===== src/rtl/interrupt_controller_pkg.sv =====
`default_nettype none
// ============================================================================
// Module      : simplerisc_irq_pkg
// Description : Shared definitions for the interrupt controller: FSM state
//               encoding, request-index width, default vector table layout
//               and the vector-address helper.
// Config      : none (IRQ_EDGE_EN affects interrupt_controller only)
// Revision    : 1.0 - initial release
// ============================================================================
package simplerisc_irq_pkg;

    // Width of a request index; 4 bits covers up to 16 request lines.
    localparam int IRQ_ID_W = 4;

    typedef logic [1:0] irq_state_t;

    localparam irq_state_t ST_IDLE    = 2'd0;
    localparam irq_state_t ST_TAKE    = 2'd1;
    localparam irq_state_t ST_SERVICE = 2'd2;
    localparam irq_state_t ST_RETURN  = 2'd3;

    localparam logic [31:0] C_ISR_BASE_DEFAULT   = 32'h0000_0100;
    localparam logic [31:0] C_ISR_STRIDE_DEFAULT = 32'h0000_0010;

    // Vector address of ISR <id>; wraps modulo 2^32 by construction.
    function automatic logic [31:0] isr_vector(
        input logic [31:0]         base,
        input logic [31:0]         stride,
        input logic [IRQ_ID_W-1:0] id
    );
        return base + stride * {{(32-IRQ_ID_W){1'b0}}, id};
    endfunction

endpackage
`default_nettype wire


===== src/rtl/interrupt_controller_if.sv =====
`default_nettype none
// ============================================================================
// Module      : interrupt_controller_if
// Description : Bundle between the CPU fetch/decode side (master) and the
//               interrupt controller (slave).
//   master drives : irq_req, irq_mask, pc, add_stall, reti
//   slave drives  : interrupt, pc_isr, epc, irq_ack, irq_active, active_id
// Revision    : 1.0 - initial release
// ============================================================================
interface interrupt_controller_if
    import simplerisc_irq_pkg::*;
#(
    parameter int NUM_IRQ = 4
);
    logic [NUM_IRQ-1:0]  irq_req;
    logic [NUM_IRQ-1:0]  irq_mask;
    logic [31:0]         pc;
    logic                add_stall;
    logic                reti;
    logic                interrupt;
    logic [31:0]         pc_isr;
    logic [31:0]         epc;
    logic [NUM_IRQ-1:0]  irq_ack;
    logic                irq_active;
    logic [IRQ_ID_W-1:0] active_id;

    modport master (
        output irq_req, irq_mask, pc, add_stall, reti,
        input  interrupt, pc_isr, epc, irq_ack, irq_active, active_id
    );

    modport slave (
        input  irq_req, irq_mask, pc, add_stall, reti,
        output interrupt, pc_isr, epc, irq_ack, irq_active, active_id
    );
endinterface
`default_nettype wire


===== src/rtl/interrupt_controller_prio_enc.sv =====
`default_nettype none
// ============================================================================
// Module      : irq_prio_enc
// Description : Combinational lowest-index-wins priority encoder.
//   i_req   in  NUM_IRQ   request vector, bit 0 highest priority
//   o_valid out 1         any request set
//   o_idx   out IRQ_ID_W  index of the lowest set bit (0 when none)
// Revision    : 1.0 - initial release
// ============================================================================
module irq_prio_enc
    import simplerisc_irq_pkg::*;
#(
    parameter int NUM_IRQ = 4
) (
    input  wire [NUM_IRQ-1:0]  i_req,
    output logic               o_valid,
    output logic [IRQ_ID_W-1:0] o_idx
);

    always_comb begin
        o_valid = |i_req;
        o_idx   = '0;
        // Scan high to low so the last (lowest) set bit wins.
        for (int i = NUM_IRQ - 1; i >= 0; i--) begin
            if (i_req[i]) begin
                o_idx = IRQ_ID_W'(i);
            end
        end
    end

endmodule
`default_nettype wire


===== src/rtl/interrupt_controller.sv =====
`default_nettype none
// ============================================================================
// Module      : interrupt_controller
// Description : Prioritising interrupt controller sequencing the fetch PC
//               between normal flow, ISR entry and ISR return.
//   clk  in   system clock, rising edge
//   rst  in   asynchronous, active-low reset
//   bus  slave modport of interrupt_controller_if
//        (irq_req/irq_mask/pc/add_stall/reti in;
//         interrupt/pc_isr/epc/irq_ack/irq_active/active_id out)
// Config      : IRQ_EDGE_EN - when defined, requests are rising-edge
//               detected and latched in a pending register; otherwise the
//               pending set is the request level itself.
// Revision    : 1.0 - initial release
// ============================================================================
module interrupt_controller
    import simplerisc_irq_pkg::*;
#(
    parameter int          NUM_IRQ    = 4,
    parameter logic [31:0] ISR_BASE   = C_ISR_BASE_DEFAULT,
    parameter logic [31:0] ISR_STRIDE = C_ISR_STRIDE_DEFAULT
) (
    input wire                    clk,
    input wire                    rst,
    interrupt_controller_if.slave bus
);

    irq_state_t          r_state;
    logic [NUM_IRQ-1:0]  w_pending;
    logic [NUM_IRQ-1:0]  w_eligible;
    logic [NUM_IRQ-1:0]  w_ack;
    logic [NUM_IRQ-1:0]  r_sel;
    logic                w_win_valid;
    logic [IRQ_ID_W-1:0] w_win_idx;
    logic                r_interrupt;
    logic                r_active;
    logic [31:0]         r_pc_isr;
    logic [31:0]         r_epc;
    logic [IRQ_ID_W-1:0] r_active_id;

    // The winner's one-hot is registered on entry to TAKE; the stall only
    // gates it, so the ack lands exactly in the cycle the PC takes the
    // redirect and never during a stalled TAKE cycle.
    assign w_ack = (r_state == ST_TAKE && !bus.add_stall) ? r_sel : '0;

`ifdef IRQ_EDGE_EN
    logic [NUM_IRQ-1:0] r_req_d;
    logic [NUM_IRQ-1:0] r_pending;

    // Set wins over clear so an edge coincident with its own ack is kept.
    always_ff @(posedge clk or negedge rst) begin
        if (!rst) begin
            r_req_d   <= '0;
            r_pending <= '0;
        end else begin
            r_req_d   <= bus.irq_req;
            r_pending <= (r_pending & ~w_ack) | (bus.irq_req & ~r_req_d);
        end
    end

    assign w_pending = r_pending;
`else
    // Level mode: the requester holds the line until acked.
    assign w_pending = bus.irq_req;
`endif

    assign w_eligible = w_pending & ~bus.irq_mask;

    irq_prio_enc #(
        .NUM_IRQ (NUM_IRQ)
    ) u_prio_enc (
        .i_req   (w_eligible),
        .o_valid (w_win_valid),
        .o_idx   (w_win_idx)
    );

    always_ff @(posedge clk or negedge rst) begin
        if (!rst) begin
            r_state     <= ST_IDLE;
            r_interrupt <= 1'b0;
            r_pc_isr    <= '0;
            r_epc       <= '0;
            r_sel       <= '0;
            r_active    <= 1'b0;
            r_active_id <= '0;
        end else begin
            case (r_state)
                ST_IDLE: begin
                    // Winner is frozen here; later mask changes cannot abort.
                    if (w_win_valid) begin
                        r_state     <= ST_TAKE;
                        r_interrupt <= 1'b1;
                        r_active_id <= w_win_idx;
                        r_sel       <= NUM_IRQ'(1) << w_win_idx;
                        r_pc_isr    <= isr_vector(ISR_BASE, ISR_STRIDE, w_win_idx);
                    end
                end
                ST_TAKE: begin
                    // The stalled PC still fetches from pc, so capture it
                    // only in the accepting cycle.
                    if (!bus.add_stall) begin
                        r_state     <= ST_SERVICE;
                        r_interrupt <= 1'b0;
                        r_epc       <= bus.pc;
                        r_active    <= 1'b1;
                    end
                end
                ST_SERVICE: begin
                    if (bus.reti) begin
                        r_state     <= ST_RETURN;
                        r_interrupt <= 1'b1;
                        r_pc_isr    <= r_epc;
                        r_active    <= 1'b0;
                    end
                end
                ST_RETURN: begin
                    if (!bus.add_stall) begin
                        r_state     <= ST_IDLE;
                        r_interrupt <= 1'b0;
                    end
                end
                default: begin
                    r_state <= ST_IDLE;
                end
            endcase
        end
    end

    assign bus.interrupt  = r_interrupt;
    assign bus.pc_isr     = r_pc_isr;
    assign bus.epc        = r_epc;
    assign bus.irq_ack    = w_ack;
    assign bus.irq_active = r_active;
    assign bus.active_id  = r_active_id;

endmodule
`default_nettype wire


===== src/flat_wrapper.sv =====
// flat-port wrapper written by rule: the top's interface ports become plain ports
module interrupt_controller_flat import simplerisc_irq_pkg::*;
#(
    parameter int          NUM_IRQ    = 4,
    parameter logic [31:0] ISR_BASE   = C_ISR_BASE_DEFAULT,
    parameter logic [31:0] ISR_STRIDE = C_ISR_STRIDE_DEFAULT
)
  (clk, rst, bus_irq_req, bus_irq_mask, bus_pc, bus_add_stall, bus_reti, bus_interrupt, bus_pc_isr, bus_epc, bus_irq_ack, bus_irq_active, bus_active_id);
  interrupt_controller_if #(.NUM_IRQ(NUM_IRQ)) bus_i ();
  input wire clk;
  input wire rst;
  input wire logic [$bits(bus_i.irq_req)-1:0] bus_irq_req;
  input wire logic [$bits(bus_i.irq_mask)-1:0] bus_irq_mask;
  input wire logic [$bits(bus_i.pc)-1:0] bus_pc;
  input wire logic [$bits(bus_i.add_stall)-1:0] bus_add_stall;
  input wire logic [$bits(bus_i.reti)-1:0] bus_reti;
  output wire logic [$bits(bus_i.interrupt)-1:0] bus_interrupt;
  output wire logic [$bits(bus_i.pc_isr)-1:0] bus_pc_isr;
  output wire logic [$bits(bus_i.epc)-1:0] bus_epc;
  output wire logic [$bits(bus_i.irq_ack)-1:0] bus_irq_ack;
  output wire logic [$bits(bus_i.irq_active)-1:0] bus_irq_active;
  output wire logic [$bits(bus_i.active_id)-1:0] bus_active_id;
  assign bus_i.irq_req = bus_irq_req;
  assign bus_i.irq_mask = bus_irq_mask;
  assign bus_i.pc = bus_pc;
  assign bus_i.add_stall = bus_add_stall;
  assign bus_i.reti = bus_reti;
  assign bus_interrupt = bus_i.interrupt;
  assign bus_pc_isr = bus_i.pc_isr;
  assign bus_epc = bus_i.epc;
  assign bus_irq_ack = bus_i.irq_ack;
  assign bus_irq_active = bus_i.irq_active;
  assign bus_active_id = bus_i.active_id;
  interrupt_controller #(.NUM_IRQ(NUM_IRQ), .ISR_BASE(ISR_BASE), .ISR_STRIDE(ISR_STRIDE)) u_core (.clk(clk), .rst(rst), .bus(bus_i));
endmodule

===== config.mk =====
export PLATFORM = asap7
export DESIGN_NAME = interrupt_controller_flat
export DESIGN_NICKNAME = d
export VERILOG_FILES = /design/src/rtl/interrupt_controller_pkg.sv /design/src/rtl/interrupt_controller_if.sv /design/src/rtl/interrupt_controller_prio_enc.sv /design/src/rtl/interrupt_controller.sv /design/src/flat_wrapper.sv
export SDC_FILE = /design/constraint.sdc
export NUM_CORES = 1
export LEC_CHECK = 0
export BUFFER_PORTS_ARGS = -buffer_cell BUFx4_ASAP7_75t_R
export CORE_MARGIN = 0.75
export CORE_UTILIZATION = 30
export CORNER = BC
export DETAILED_ROUTE_END_ITERATION = 12
export GPL_ROUTABILITY_DRIVEN = 1
export HOLD_SLACK_MARGIN = 2.0
export PLACE_DENSITY = 0.63
export SYNTH_ARGS = -nofsm -noshare
export SYNTH_HDL_FRONTEND = slang
export SYNTH_SLANG_ARGS = --single-unit

===== constraint.sdc =====
# times in ps, capacitances in fF
create_clock -name clk -period 300 [get_ports clk]
set_input_delay 75 -clock clk [delete_from_list [all_inputs] [get_ports clk]]
set_output_delay 75 -clock clk [all_outputs]
set_load 1 [all_outputs]

===== asap7_excerpts/config.mk =====
# From asap7/config.mk (excerpt)
# The design's config.mk overrides what is set with ?=.
export DONT_USE_CELLS          = *x1p*_ASAP7* *xp*_ASAP7*
export DONT_USE_CELLS          += SDF* ICG*
export IO_PLACER_H             ?= M4
export IO_PLACER_V             ?= M5
export PLACE_DENSITY ?= 0.60
export MIN_ROUTING_LAYER       ?= M2
export MIN_CLK_ROUTING_LAYER   ?= M4
export MAX_ROUTING_LAYER       ?= M7

===== asap7_excerpts/tech.lef =====
# From asap7/lef/asap7_tech_1x_201209.lef (excerpt)
LAYER M1
  TYPE ROUTING ;
  DIRECTION VERTICAL ;
  PITCH 0.036 ;
  WIDTH 0.018 ;
END M1
LAYER M2
  TYPE ROUTING ;
  DIRECTION HORIZONTAL ;
  WIDTH 0.018 ;
  PITCH 0.045 0.036 ;
END M2
LAYER M3
  TYPE ROUTING ;
  DIRECTION VERTICAL ;
  PITCH 0.036 ;
  WIDTH 0.018 ;
END M3
LAYER M4
  TYPE ROUTING ;
  DIRECTION HORIZONTAL ;
  PITCH 0.048 ;
  WIDTH 0.024 ;
END M4
LAYER M5
  TYPE ROUTING ;
  DIRECTION VERTICAL ;
  PITCH 0.048 ;
  WIDTH 0.024 ;
END M5
LAYER M6
  TYPE ROUTING ;
  DIRECTION HORIZONTAL ;
  PITCH 0.064 ;
  WIDTH 0.032 ;
END M6
LAYER M7
  TYPE ROUTING ;
  DIRECTION VERTICAL ;
  PITCH 0.064 ;
  WIDTH 0.032 ;
  TYPE ROUTING ;
  DIRECTION VERTICAL ;
END M7
# From asap7/lef/asap7sc7p5t_28_R_1x_220121a.lef (excerpt)
SITE asap7sc7p5t
  CLASS CORE ;
  SIZE 0.054 BY 0.270 ;
END asap7sc7p5t

===== asap7_excerpts/setRC.tcl =====
# From asap7/setRC.tcl (excerpt)
# kohm/um and fF/um, for estimates until the routed wires are extracted.
set_layer_rc -layer M2 -resistance 4.62311E-02 -capacitance 1.84542E-01
set_layer_rc -layer M3 -resistance 3.63251E-02 -capacitance 1.53955E-01
set_layer_rc -layer M4 -resistance 2.03083E-02 -capacitance 1.89434E-01
set_layer_rc -layer M5 -resistance 1.93005E-02 -capacitance 1.71593E-01
set_layer_rc -layer M6 -resistance 1.18619E-02 -capacitance 1.76146E-01
set_layer_rc -layer M7 -resistance 1.25311E-02 -capacitance 1.47030E-01
set_wire_rc -signal -resistance 3.23151E-02 -capacitance 1.73323E-01
set_wire_rc -clock -resistance 5.13971E-02 -capacitance 1.44549E-01

===== asap7_excerpts/cells.lib =====
/* Parts of the Liberty data used for synthesis and timing (excerpt, values as in the source). It
   holds, for a selection of cell families, the type with the most instances after synthesis of the
   first run. Some cells of the worst setup path after layout of the first run are included. Delay
   tables are given for some arcs of that path. All files have the units and conditions of the
   first. Other cells, attributes and tables are omitted. */
/* asap7/lib/NLDM/asap7sc7p5t_AO_RVT_FF_nldm_211120.lib.gz */
library (asap7sc7p5t_AO_RVT_FF_nldm_211120) {
  delay_model : table_lookup;
  capacitive_load_unit (1,ff);
  leakage_power_unit : "1pW";
  time_unit : "1ps";
  voltage_unit : "1V";
  nom_temperature : 0;
  nom_voltage : 0.77;
  operating_conditions (PVT_0P77V_0C) {
    process : 1;
    temperature : 0;
    voltage : 0.77;
  }
  cell (AO21x1_ASAP7_75t_R) {
    area : 0.08748;
    leakage_power () {
      value : 82.0151;
    }
    pin (Y) {
      direction : output;
      function : "(A1 * A2) + (B)";
      max_capacitance : 46.08;
    }
    pin (A1) {
      direction : input;
      capacitance : 0.620008;
    }
    pin (A2) {
      direction : input;
      capacitance : 0.634173;
    }
    pin (B) {
      direction : input;
      capacitance : 0.634463;
    }
  }
}
/* asap7/lib/NLDM/asap7sc7p5t_INVBUF_RVT_FF_nldm_220122.lib.gz */
library (asap7sc7p5t_INVBUF_RVT_FF_nldm_211120) {
  lu_table_template (delay_template_7x7_x1) {
    variable_1 : input_net_transition;
    variable_2 : total_output_net_capacitance;
  }
  cell (BUFx4_ASAP7_75t_R) {
    area : 0.10206;
    pin (Y) {
      direction : output;
      function : "A";
      max_capacitance : 184.32;
      timing () {
        related_pin : "A";
        timing_sense : positive_unate;
        timing_type : combinational;
        cell_fall (delay_template_7x7_x1) {
          index_1 ("5, 10, 20, 40, 80, 160, 320");
          index_2 ("2.88, 5.76, 11.52, 23.04, 46.08, 92.16, 184.32");
          values ( \
            "18.9473, 21.5124, 25.7711, 33.1743, 46.9534, 73.9535, 127.789", \
            "20.4529, 23.065, 27.3391, 34.754, 48.5328, 75.5265, 129.343", \
            "23.9217, 26.5185, 30.7907, 38.1769, 51.9492, 78.9506, 132.736", \
            "30.1347, 32.7855, 37.0947, 44.4477, 58.1987, 85.1778, 138.958", \
            "38.9961, 41.8456, 46.309, 53.9355, 67.826, 94.7909, 148.461", \
            "51.3636, 54.4924, 59.4302, 67.4496, 81.4959, 108.576, 162.229", \
            "68.7158, 72.2414, 77.7109, 86.2596, 100.606, 127.462, 180.908" \
          );
        }
      }
    }
    pin (A) {
      direction : input;
      capacitance : 0.581966;
    }
  }
  cell (INVx1_ASAP7_75t_R) {
    area : 0.04374;
    leakage_power () {
      value : 32.6162;
    }
    pin (Y) {
      direction : output;
      function : "!A";
      max_capacitance : 46.08;
    }
    pin (A) {
      direction : input;
      capacitance : 0.683716;
    }
  }
}
/* asap7/lib/NLDM/asap7sc7p5t_SIMPLE_RVT_FF_nldm_211120.lib.gz */
library (asap7sc7p5t_SIMPLE_RVT_FF_nldm_250407) {
  lu_table_template (delay_template_7x7) {
    variable_1 : input_net_transition;
    variable_2 : total_output_net_capacitance;
  }
  cell (AND3x1_ASAP7_75t_R) {
    area : 0.08748;
    cell_leakage_power : 64.4823;
    leakage_power () {
      value : 64.4823;
    }
    pin (Y) {
      direction : output;
      function : "(A * B * C)";
      max_capacitance : 46.08;
    }
    pin (A) {
      direction : input;
      capacitance : 0.653322;
    }
    pin (B) {
      direction : input;
      capacitance : 0.612447;
    }
    pin (C) {
      direction : input;
      capacitance : 0.645417;
    }
  }
  cell (NAND2x2_ASAP7_75t_R) {
    area : 0.1458;
    pin (Y) {
      direction : output;
      function : "(!A) + (!B)";
      max_capacitance : 92.16;
      timing () {
        related_pin : "A";
        timing_sense : negative_unate;
        timing_type : combinational;
        cell_rise (delay_template_7x7) {
          index_1 ("5, 10, 20, 40, 80, 160, 320");
          index_2 ("1.44, 2.88, 5.76, 11.52, 23.04, 46.08, 92.16");
          values ( \
            "7.70223, 9.71987, 13.6363, 21.3366, 36.6264, 67.135, 128.084", \
            "9.34862, 11.3785, 15.3199, 23.0438, 38.3531, 68.8662, 129.848", \
            "12.2252, 14.6549, 18.7669, 26.515, 41.8539, 72.3806, 133.367", \
            "16.3774, 19.5022, 24.8643, 33.517, 48.88, 79.4439, 140.475", \
            "22.4811, 26.5498, 33.5988, 44.9362, 62.9085, 93.5507, 154.657", \
            "31.7285, 37.1278, 46.3945, 61.2255, 84.9883, 121.485, 183.076", \
            "46.8582, 53.7978, 65.5195, 85.1937, 116.415, 164.683, 238.864" \
          );
        }
      }
    }
    pin (A) {
      direction : input;
      capacitance : 2.09909;
    }
    pin (B) {
      direction : input;
      capacitance : 2.22176;
    }
  }
}
/* asap7/lib/NLDM/asap7sc7p5t_SEQ_RVT_FF_nldm_220123.lib */
library (asap7sc7p5t_SEQ_RVT_FF_nldm_220123) {
  cell (DFFASRHQNx1_ASAP7_75t_R) {
    area : 0.37908;
    leakage_power () {
      value : 190.671;
    }
    pin (QN) {
      direction : output;
      function : "IQN";
      max_capacitance : 46.08;
    }
    pin (CLK) {
      direction : input;
      capacitance : 0.503152;
    }
    pin (D) {
      direction : input;
      capacitance : 0.623429;
    }
    pin (RESETN) {
      direction : input;
      capacitance : 0.802909;
    }
    pin (SETN) {
      direction : input;
      capacitance : 1.16446;
    }
    ff (IQN,IQNN) {
      clear : "!SETN";
      clocked_on : "CLK";
      next_state : "!D";
      preset : "!RESETN";
    }
  }
}

=== Use of the excerpt's cells after synthesis of the first run ===
{| class="wikitable"
|+ Cells by type
! cell type !! number !! area of all instances (µm²)
|-
| INVx1 || 74 || 3.237
|-
| DFFASRHQNx1 || 73 || 27.673
|-
| AND3x1 || 67 || 5.861
|-
| AO21x1 || 39 || 3.412
|-
| NAND2x2 || 1 || 0.146
|-
| other types (24) || 89 || 9.171
|-
| all cells || 343 || 49.499
|}

=== Slew, load and delay along the final worst setup path of the first run ===
Loads are pin plus wire capacitance. Wire resistance can move a delay away from a plain table lookup.

* Path kind: register to output
* Launch clock arrival: 45.3 ps

{| class="wikitable"
|+ Arcs
! cell type !! pins !! edges !! input wire delay (ps) !! input transition (ps) !! fanout !! load capacitance (fF) !! cell delay (ps) !! arrival at the output (ps)
|-
| DFFASRHQNx1 || CLK->QN || rise->fall || 0.0 || 15.6 || 12 || 14.40 || 80.8 || 126.2
|-
| NAND2x2 || A->Y || fall->rise || 1.9 || 85.5 || 17 || 14.46 || 49.6 || 177.7
|-
| NOR2x1 || B->Y || rise->fall || 1.2 || 66.1 || 1 || 0.70 || 13.0 || 191.8
|-
| BUFx4 || A->Y || fall->fall || 0.1 || 15.5 || 1 || 1.10 || 20.7 || 212.6
|}

* Data arrival time: 212.7 ps
* Required time: 225.0 ps
* Setup slack: 12.3 ps

==> impl_metrics.csv, run 1 <==
group,metric,value,unit
logic_synthesis,async_flop_share,100,%
logic_synthesis,ys_types,29,
clock_tree,cts_buffers,9,
routing,drt_iter0_markers,59,
pwr,p_leak,32.2,nW
cells_and_area,syn_to_final_growth,36.5,%
floorplan,core.rowCount,47,
sta,maxSlewViolCount,0,
floorplan,io_pins,118,
sta,hold_slack,31.2,ps
logic_synthesis,synth-seq-area-share,55.9,%
routing,drc,0,
worst_setup_path,worstPathArrival,213,ps
cells_and_area,fin_util,41.6,%
clock_tree,cts_max_level,3,
logic_synthesis,synth_area_leaders,"DFFASRHQNx1, AND3x1, AO21x1, INVx1, AO21x2",
logic_synthesis,syn_area,49.5,sq um
floorplan,chipHeight,14.3,um
cells_and_area,final_nets,569,
clock_tree,clk_latency,47,ps
global_route,grt_max_degree,74,
sta,hold_violations,0,
placed_design,hpwl,820,um
sta,rsz0062_at_grt,"no",
placed_design,io_buffer_count,115,
worst_setup_path,rr_worst_depth,4,
cells_and_area,drive_gt1_share,34.5,%
sta,setup_viol,0,
floorplan,initial_core_util,30.5,%
clock_tree,cts_tree,"done",
placed_design,place_congestion,0.562,
run,maxCapViolCount,0,
clock_tree,cts_resized,0,
sta,layout_min_cycle_time,288,ps
routing,m2_length,417,um
logic_synthesis,yosysWarnings,1,
cells_and_area,n_antenna_cell,0,
global_route,track_usage,6.86,%
cells_and_area,n_fill_cell,857,
floorplan,core_area,162,sq um
routing,wl_m4,92,um
clock_tree,cts_hold_buf,0,
clock_tree,cts-root-buf,"BUFx4",
logic_synthesis,synthFlopType,"DFFASRHQNx1",
worst_setup_path,crit_fanout,17,
sta,setup_ws,12.3,ps
sta,tns,0,ps
routing,drtAntennaViolNets,0,
logic_synthesis,synth_seq_cells,73,
clock_tree,clockBufferDepth,2,
logic_synthesis,synth.avg_cell_area,0.144,sq um
sta,finClkSkew,3.00,ps
logic_synthesis,synth_most_common_cell,"INVx1",
global_route,grt_pass1_wl,1780,um
logic_synthesis,synth_top_area_share,55.9,%
logic_synthesis,synth.top_cells.by_count,"INVx1, DFFASRHQNx1, AND3x1",
logic_synthesis,yosys.area.top_type,"DFFASRHQNx1",
routing,drt-wirelength-per-cell,1.78,um
worst_setup_path,crit_path_end_kind,"output port",
worst_setup_path,worstSetupPathType,"reg2out",
logic_synthesis,syn_inst,343,
clock_tree,cts_post_setup_buffers_inserted,0,
routing,firstDrtPassIters,4,
global_route,grt_pass1_vias,3613,
floorplan,die_w,14.3,um
pwr,ir_worst_vdd,4440,uV
routing,num_vias,3734,
routing,wl_m3,543,um
worst_setup_path,crit_path_top_delay_cell,"DFFASRHQNx1",
sta,worst_pin_slew,237,ps
worst_setup_path,slowest_delay,81,ps
global_route,grt.overflow.total,0,
clock_tree,clock_sinks,73,
routing,wirelength,1110,um
hold_path,hp-class,"in2async",
clock_tree,path_clk_slew,18,ps
sta,fin_crit_sh,95.9,%
sta,fmax,3480,MHz
worst_setup_path,required,225,ps
floorplan,dieArea,206,sq um
sta,slew_headroom,26.0,%
pwr,p_per_area,28300,nW/um^2
routing,routed.top_layer,"M5",
routing,vias_per_cell,5.98,
outcome,status,"finished clean",
placed_design,pre_cts_ws,53.5,ps
worst_setup_path,start_kind,"flop",
worst_setup_path,cp_cell_sequence,"NAND2x2 -> NOR2x1 -> BUFx4",
==> final cells by class <==
class	instances	area [sq um]	share of cell area (%)
inverters	77	3.43	5.07
well taps	94	2.74	4.06
clock inverters	2	0.175	0.259
multi-input cells	169	16.2	24.0
clock buffers	14	1.87	2.76
repair buffers	120	12.2	18.0
tie cells	75	3.28	4.85
flip-flops and latches	73	27.7	40.9
==> cell usage in the layout, fill, tap and decap left out, types with 4 or more instances in the layout <==
cell type / instances
AND2x2: 4
AND3x1: 67
AO21x1: 39
AO21x2: 27
BUFx3: 5
BUFx4: 124
DFFASRHQNx1: 73
INVx1: 74
NAND2x1: 4
OA21x2: 6
TIEHIx1: 73
==> layer usage <==
layer,up-vias,GRT usage (%)
M1,1389,-
M2,2027,14.6
M3,242,13.6
M4,76,2.27
M5,0,3.28
M6,0,0
M7,-,0
==> final timing paths <==
path | start | to | slack (ps)
setup / recovery | u_core.r_state[1] | bus_irq_ack[0] | 12
setup reg to reg | u_core.r_state[1] | u_core.bus.pc_isr[17] | 71
max in group asynchronous | rst | u_core.bus.pc_isr[5] | 189
hold reg to reg | u_core.bus.irq_active | u_core.bus.irq_active | 38
min in group clk | u_core.bus.irq_active | u_core.bus.irq_active | 38
hold / removal | rst | u_core.r_sel[2] | 31
==> registers in the layout (all words and copies together) (netlist names) <==
name                   count
u_core.bus.active_id       2
u_core.bus.epc            32
u_core.bus.irq_active      1
u_core.bus.pc_isr         32
u_core.r_sel               4
u_core.r_state             2
==> cells by family (layout without fill, tap and decap cells) <==
group	Yosys count	after routing	synth area share, %
buf+inv	99	213	11.1
simple gates	82	82	14.7
xor+xnor	1	1	0.324
compound gates	86	86	17.8
flops	73	73	55.9
other cells	2	75	0.177
==> worst max-delay path, delay by kind of cell, from the launching register on <==
kind | cells | cell delay [ps]
and+or+nand+nor | 2 | 63
DFF | 1 | 81
buffers and inverters | 1 | 21
==> where the power goes <==
part | switching [mW] | internal, mW | leakage (nW)
Sequential | 0.0779 | 0.586 | 7.98
Combinational | 0.447 | 0.508 | 22.6
Clock | 0.130 | 0.162 | 1.70
Total | 0.655 | 1.26 | 32.2
==> metrics by stage <==
stage / std cells / power (mW) / area (sq um)
3_5_place_dp: 608 / 1.64 / 65.5
3_3_place_gp: 608 / 1.63 / 65.5
5_1_grt: 624 / 1.99 / 67.6
4_1_cts: 624 / 1.93 / 67.6
6_report: 624 / 1.91 / 67.6
2_1_floorplan: 416 / 1.29 / 52.7
Note: power is estimated with default switching activity, not from simulation.
==> run 2, diff against run 1 <==
--- a/config.mk
+++ b/config.mk
@@ -12,7 +12,7 @@
 export DETAILED_ROUTE_END_ITERATION = 12
 export GPL_ROUTABILITY_DRIVEN = 1
 export HOLD_SLACK_MARGIN = 2.0
-export PLACE_DENSITY = 0.63
+export PLACE_DENSITY = 0.6
 export SYNTH_ARGS = -nofsm -noshare
 export SYNTH_HDL_FRONTEND = slang
 export SYNTH_SLANG_ARGS = --single-unit
==> run 2 against run 1 <==
  * Final cell count fell by 0.16%
  * First-iteration DRC count rose by 95%
  * Sequential power decreased by 0.8%
  * Critical path depth increased by 1
  * Setup slack better by 10 ps
  * Cell area down 0.39%
  * Die area stayed put
  * Maximum frequency increased by 3.7%
  * Total power down 1.6%
  * Via count fell by 0.51%
  * Combinational power hardly changed
==> impl_metrics.csv, run 2 (same netlist as run 1, synthesis figures left out) <==
group,metric,value,unit
routing,drc,0,
floorplan,die_w,14.3,um
worst_setup_path,crit_fanout,11,
sta,fmax,3610,MHz
sta,rsz0062_at_grt,"no",
routing,vias_per_cell,5.96,
worst_setup_path,start_kind,"flop",
sta,hold_violations,0,
routing,drt-wirelength-per-cell,1.74,um
clock_tree,cts-root-buf,"BUFx4",
outcome,status,"finished clean",
floorplan,chipHeight,14.3,um
clock_tree,cts_tree,"done",
clock_tree,cts_buffers,9,
clock_tree,cts_max_level,3,
sta,finClkSkew,2.42,ps
global_route,grt_pass1_wl,1720,um
cells_and_area,fin_util,41.4,%
sta,layout_min_cycle_time,277,ps
global_route,grt.overflow.total,0,
floorplan,dieArea,206,sq um
worst_setup_path,crit_path_end_kind,"output port",
pwr,p_per_area,27900,nW/um^2
placed_design,place_congestion,0.528,
cells_and_area,syn_to_final_growth,36.0,%
routing,num_vias,3715,
clock_tree,clock_sinks,73,
cells_and_area,final_nets,568,
sta,maxSlewViolCount,0,
floorplan,core.rowCount,47,
global_route,track_usage,6.68,%
floorplan,io_pins,118,
clock_tree,cts_hold_buf,0,
pwr,ir_worst_vdd,4160,uV
routing,drtAntennaViolNets,0,
routing,wirelength,1090,um
placed_design,io_buffer_count,115,
placed_design,hpwl,766,um
sta,slew_headroom,49.6,%
cells_and_area,layout_commonest_cell,"BUFx4",
placed_design,dpl_cell_area,65.5,sq um
cells_and_area,final_cell_mix,"BUFx4, INVx1, DFFASRHQNx1, TIEHIx1, AND3x1",
clock_tree,path_clk_slew,16,ps
sta,tns,0,ps
sta,worst_pin_slew,161,ps
worst_setup_path,worstPathArrival,202,ps
cells_and_area,fin_area,67.3,sq um
hold_path,hp-class,"reg2reg",
clock_tree,clockBufferDepth,2,
global_route,grt_pass1_vias,3433,
clock_tree,cts_post_setup_buffers_inserted,0,
pwr,p_leak,32.0,nW
clock_tree,clk_latency,46,ps
global_route,top_usage_layer,"M2",
worst_setup_path,worstSetupPathType,"reg2out",
clock_tree,cts_resized,0,
sta,setup_viol,0,
routing,drt_iter0_markers,115,
global_route,grt.m4_usage,2.83,%
floorplan,initial_core_util,30.5,%
worst_setup_path,required,225,ps
floorplan,core_area,162,sq um
sta,fin_crit_sh,92.4,%
global_route,globalRoutem2Util,14.5,%
cells_and_area,drive_gt1_share,34.4,%
run,maxCapViolCount,0,
routing,firstDrtPassIters,2,
global_route,grt_max_degree,74,
cells_and_area,n_antenna_cell,0,
global_route,use_m3,12.6,%
-- run 2: changes by cell type in the layout (fill, tap and decap cells not counted) --
cell,change
BUFx12,-2
BUFx2,+2
BUFx3,-2
BUFx6f,+1
BUFx8,+1
INVx3,-1
INVx4,+1
INVx5,-1
-- run 2: cell type report --
| type | count | area, sq um |
|---|---|---|
| multi-input cells | 169 | 16.2 |
| well taps | 94 | 2.74 |
| inverters | 77 | 3.43 |
| clock inverters | 1 | 0.0875 |
| repair buffers | 119 | 12.1 |
| fillers | 850 | 95.1 |
| tie cells | 75 | 3.28 |
| clock buffers | 15 | 1.72 |
| flip-flops and latches | 73 | 27.7 |
-- run 2: path summary, 6_finish.rpt --
check	from	end	slack, ps	cells after the start
min in group asynchronous	rst	u_core.bus.active_id[1]	39	1
min reg2reg	u_core.bus.active_id[1]	u_core.bus.active_id[1]	39	1
max in group asynchronous	rst	u_core.bus.epc[21]	212	1
max	u_core.r_state[0]	bus_irq_ack[2]	23	4
max reg2reg	u_core.r_state[1]	u_core.bus.pc_isr[22]	84	4
min	u_core.bus.active_id[1]	u_core.bus.active_id[1]	39	1
-- run 2: worst max-delay path, stage by stage (launching register included) --
cell and delay (ps):
DFFASRHQNx1 71, NOR2x2 35, NAND2x2 19, NOR2x1 9, BUFx4 20
-- run 2: power by group --
part	switching, mW	internal (mW)
logic	0.449	0.509
registers	0.0729	0.586
clock network	0.125	0.138
-- run 2: through the flow --
stage / worst slack [ps] / total power, mW / std cells / hold slack, ps
after CTS: 16.8 / 1.90 / 623 / 38.7
after floorplan: 83.1 / 1.29 / 416 / 37.0
after detailed placement: 61.0 / 1.64 / 607 / 38.6
final: 22.7 / 1.88 / 623 / 38.6
after global routing: 9.65 / 1.96 / 623 / 40.4
after global placement: 63.0 / 1.63 / 607 / 38.4
-- run 2: routing by layer --
| layer | share of wire [%] | up-vias | wire [um] |
|---|---|---|---|
| M1 | - | 1387 | - |
| M2 | 39 | 2005 | 418 |
| M3 | 46 | 252 | 502 |
| M4 | 10 | 71 | 113 |
| M5 | 4.7 | 0 | 51 |
| M6 | 0 | 0 | 0 |
| M7 | 0 | - | 0 |
==> run 3, diff against run 2 <==
--- a/config.mk
+++ b/config.mk
@@ -6,13 +6,16 @@
 export NUM_CORES = 1
 export LEC_CHECK = 0
 export BUFFER_PORTS_ARGS = -buffer_cell BUFx4_ASAP7_75t_R
+export CELL_PAD_IN_SITES_DETAIL_PLACEMENT = 0
+export CELL_PAD_IN_SITES_GLOBAL_PLACEMENT = 2
 export CORE_MARGIN = 0.75
 export CORE_UTILIZATION = 30
 export CORNER = BC
+export CTS_BUF_LIST = BUFx16f_ASAP7_75t_R
 export DETAILED_ROUTE_END_ITERATION = 12
 export GPL_ROUTABILITY_DRIVEN = 1
 export HOLD_SLACK_MARGIN = 2.0
-export PLACE_DENSITY = 0.6
+export PLACE_DENSITY = 0.81
 export SYNTH_ARGS = -nofsm -noshare
 export SYNTH_HDL_FRONTEND = slang
 export SYNTH_SLANG_ARGS = --single-unit
==> run 3 against run 2 <==
  * Total power rose by 9.6%
  * Clock power up 67%
  * Non-clock buffer count stayed put
  * Setup slack improved by 23 ps
  * Largest cell class unchanged
  * Highest routed layer unchanged
==> impl_metrics.csv, run 3 (same netlist as run 1, synthesis figures left out) <==
group,metric,value,unit
sta,tns,0,ps
clock_tree,cts_hold_buf,0,
outcome,status,"finished clean",
floorplan,core.rowCount,47,
hold_path,hp-class,"reg2reg",
floorplan,core_area,162,sq um
clock_tree,clock_sinks,73,
cells_and_area,final_cell_mix,"BUFx4, INVx1, DFFASRHQNx1, TIEHIx1, AND3x1",
routing,drtAntennaViolNets,0,
floorplan,chipHeight,14.3,um
placed_design,hpwl,796,um
cells_and_area,drive_gt1_share,33.8,%
run,maxCapViolCount,0,
routing,wirelength,1130,um
sta,setup_viol,0,
routing,firstDrtPassIters,3,
placed_design,io_buffer_count,115,
worst_setup_path,worstPathArrival,179,ps
placed_design,place_congestion,0.535,
clock_tree,cts-root-buf,"BUFx16f",
worst_setup_path,r2r_start,"u_core.r_state[1]",
clock_tree,clockBufferDepth,2,
sta,worst_pin_slew,154,ps
global_route,track_usage,6.91,%
placed_design,pre_cts_ws,59.9,ps
clock_tree,cts_post_setup_buffers_inserted,0,
sta,fin_crit_sh,84.8,%
clock_tree,path_clk_slew,9,ps
floorplan,io_pins,118,
sta,rsz0062_at_grt,"no",
routing,num_vias,3758,
sta,maxSlewViolCount,0,
worst_setup_path,regToRegEndpoint,"u_core.bus.pc_isr[21]",
placed_design,dp_cells,607,
sta,fmax,3930,MHz
worst_setup_path,required,225,ps
pwr,p_per_area,30000,nW/um^2
cells_and_area,final_nets,568,
clock_tree,cts_tree,"done",
worst_setup_path,crit_path_top_delay_cell,"DFFASRHQNx1",
clock_tree,cts_resized,0,
cells_and_area,n_antenna_cell,0,
worst_setup_path,worstSetupPathType,"reg2out",
routing,drt-wirelength-per-cell,1.81,um
cells_and_area,syn_to_final_growth,38.9,%
sta,hold_violations,0,
routing,drc,0,
clock_tree,cts_buffers,9,
worst_setup_path,cp_cell_sequence,"NOR2x2 -> NAND2x2 -> NOR2x1 -> BUFx4",
sta,layout_min_cycle_time,254,ps
floorplan,die_w,14.3,um
hold_path,hold_path_startpoint,"u_core.bus.active_id[1]",
global_route,grt.overflow.total,0,
cells_and_area,layout_commonest_cell,"BUFx4",
global_route,grt_max_degree,74,
clock_tree,cts_max_level,3,
clock_tree,clk_latency,38,ps
floorplan,initial_core_util,30.5,%
cells_and_area,n_fill_cell,851,
global_route,grt_pass1_wl,1770,um
worst_setup_path,slowest_delay,70,ps
sta,slew_headroom,52.0,%
worst_setup_path,rr_worst_depth,4,
worst_setup_path,start_kind,"flop",
hold_path,min_to,"u_core.bus.active_id[1]",
pwr,p_leak,33.6,nW
pwr,ir_worst_vdd,5110,uV
worst_setup_path,crit_path_end_kind,"output port",
sta,setup_ws,45.7,ps
cells_and_area,instances_no_fill,623,
routing,vias_per_cell,6.03,
floorplan,dieArea,206,sq um
routing,drt_iter0_markers,55,
worst_setup_path,reg2reg_slack,70,ps
hold_path,whs_path_depth,1,
global_route,grt_pass1_vias,3402,
worst_setup_path,crit_fanout,10,
sta,finClkSkew,2.74,ps
[run 3: through the flow]
| step | util (%) | total power [mW] | hold slack, ps | cell area (sq um) |
|---|---|---|---|---|
| global route | 42.3 | 2.14 | 40.2 | 68.7 |
| CTS | 42.3 | 2.08 | 39.1 | 68.7 |
| finish | 42.3 | 2.06 | 38.5 | 68.7 |
| detailed placement | 40.3 | 1.64 | 38.9 | 65.4 |
| floorplan | - | 1.29 | 37.0 | 52.7 |
| global placement | 40.3 | 1.63 | 38.3 | 65.4 |
[run 3: final cells by class]
cell class                 count  area [sq um]  share of cell area [%]
sequential                    73          27.7                    40.3
multi-input combinational    169          16.2                    23.6
timing repair buffer         119          12.1                    17.6
inverter                      77          3.43                    4.99
tie                           75          3.28                    4.77
clock buffer                   9          2.89                    4.20
tap                           94          2.74                    3.99
clock inverter                 7         0.394                   0.573
[run 3: worst max-delay path, delay by kind of cell (launching register included)]
kind | cells | cell delay, ps
buffers and inverters | 1 | 20
AND/OR/NAND/NOR | 3 | 51
flip-flops | 1 | 70
[run 3: per-layer routing]
layer / global-route usage [%] / wire [um] / up-vias
M7: 0 / 0 / -
M6: 0 / 0 / 0
M5: 3.02 / 49 / 0
M4: 2.64 / 92 / 69
M3: 13.0 / 526 / 227
M2: 15.4 / 460 / 2075
M1: - / - / 1387
[run 3: worst max path at each step]
| stage | startpoint | to | slack [ps] | depth (start not counted) |
|---|---|---|---|---|
| finish | u_core.r_state[0] | bus_irq_ack[0] | 46 | 4 |
| global route | u_core.r_state[0] | bus_irq_ack[0] | 36 | 4 |
| CTS | u_core.r_state[0] | bus_irq_ack[0] | 43 | 4 |
| detailed placement | bus_irq_mask[1] | u_core.bus.pc_isr[22] | 60 | 6 |
| global placement | bus_irq_mask[1] | u_core.bus.pc_isr[19] | 63 | 6 |
| floorplan | bus_add_stall | bus_irq_ack[0] | 83 | 4 |
[run 3: report_power, final]
part / leakage (nW) / switching (mW) / total [mW] / internal (mW)
Clock: 3.15 / 0.159 / 0.438 / 0.279
Combinational: 22.5 / 0.448 / 0.955 / 0.507
Sequential: 7.98 / 0.0770 / 0.668 / 0.591
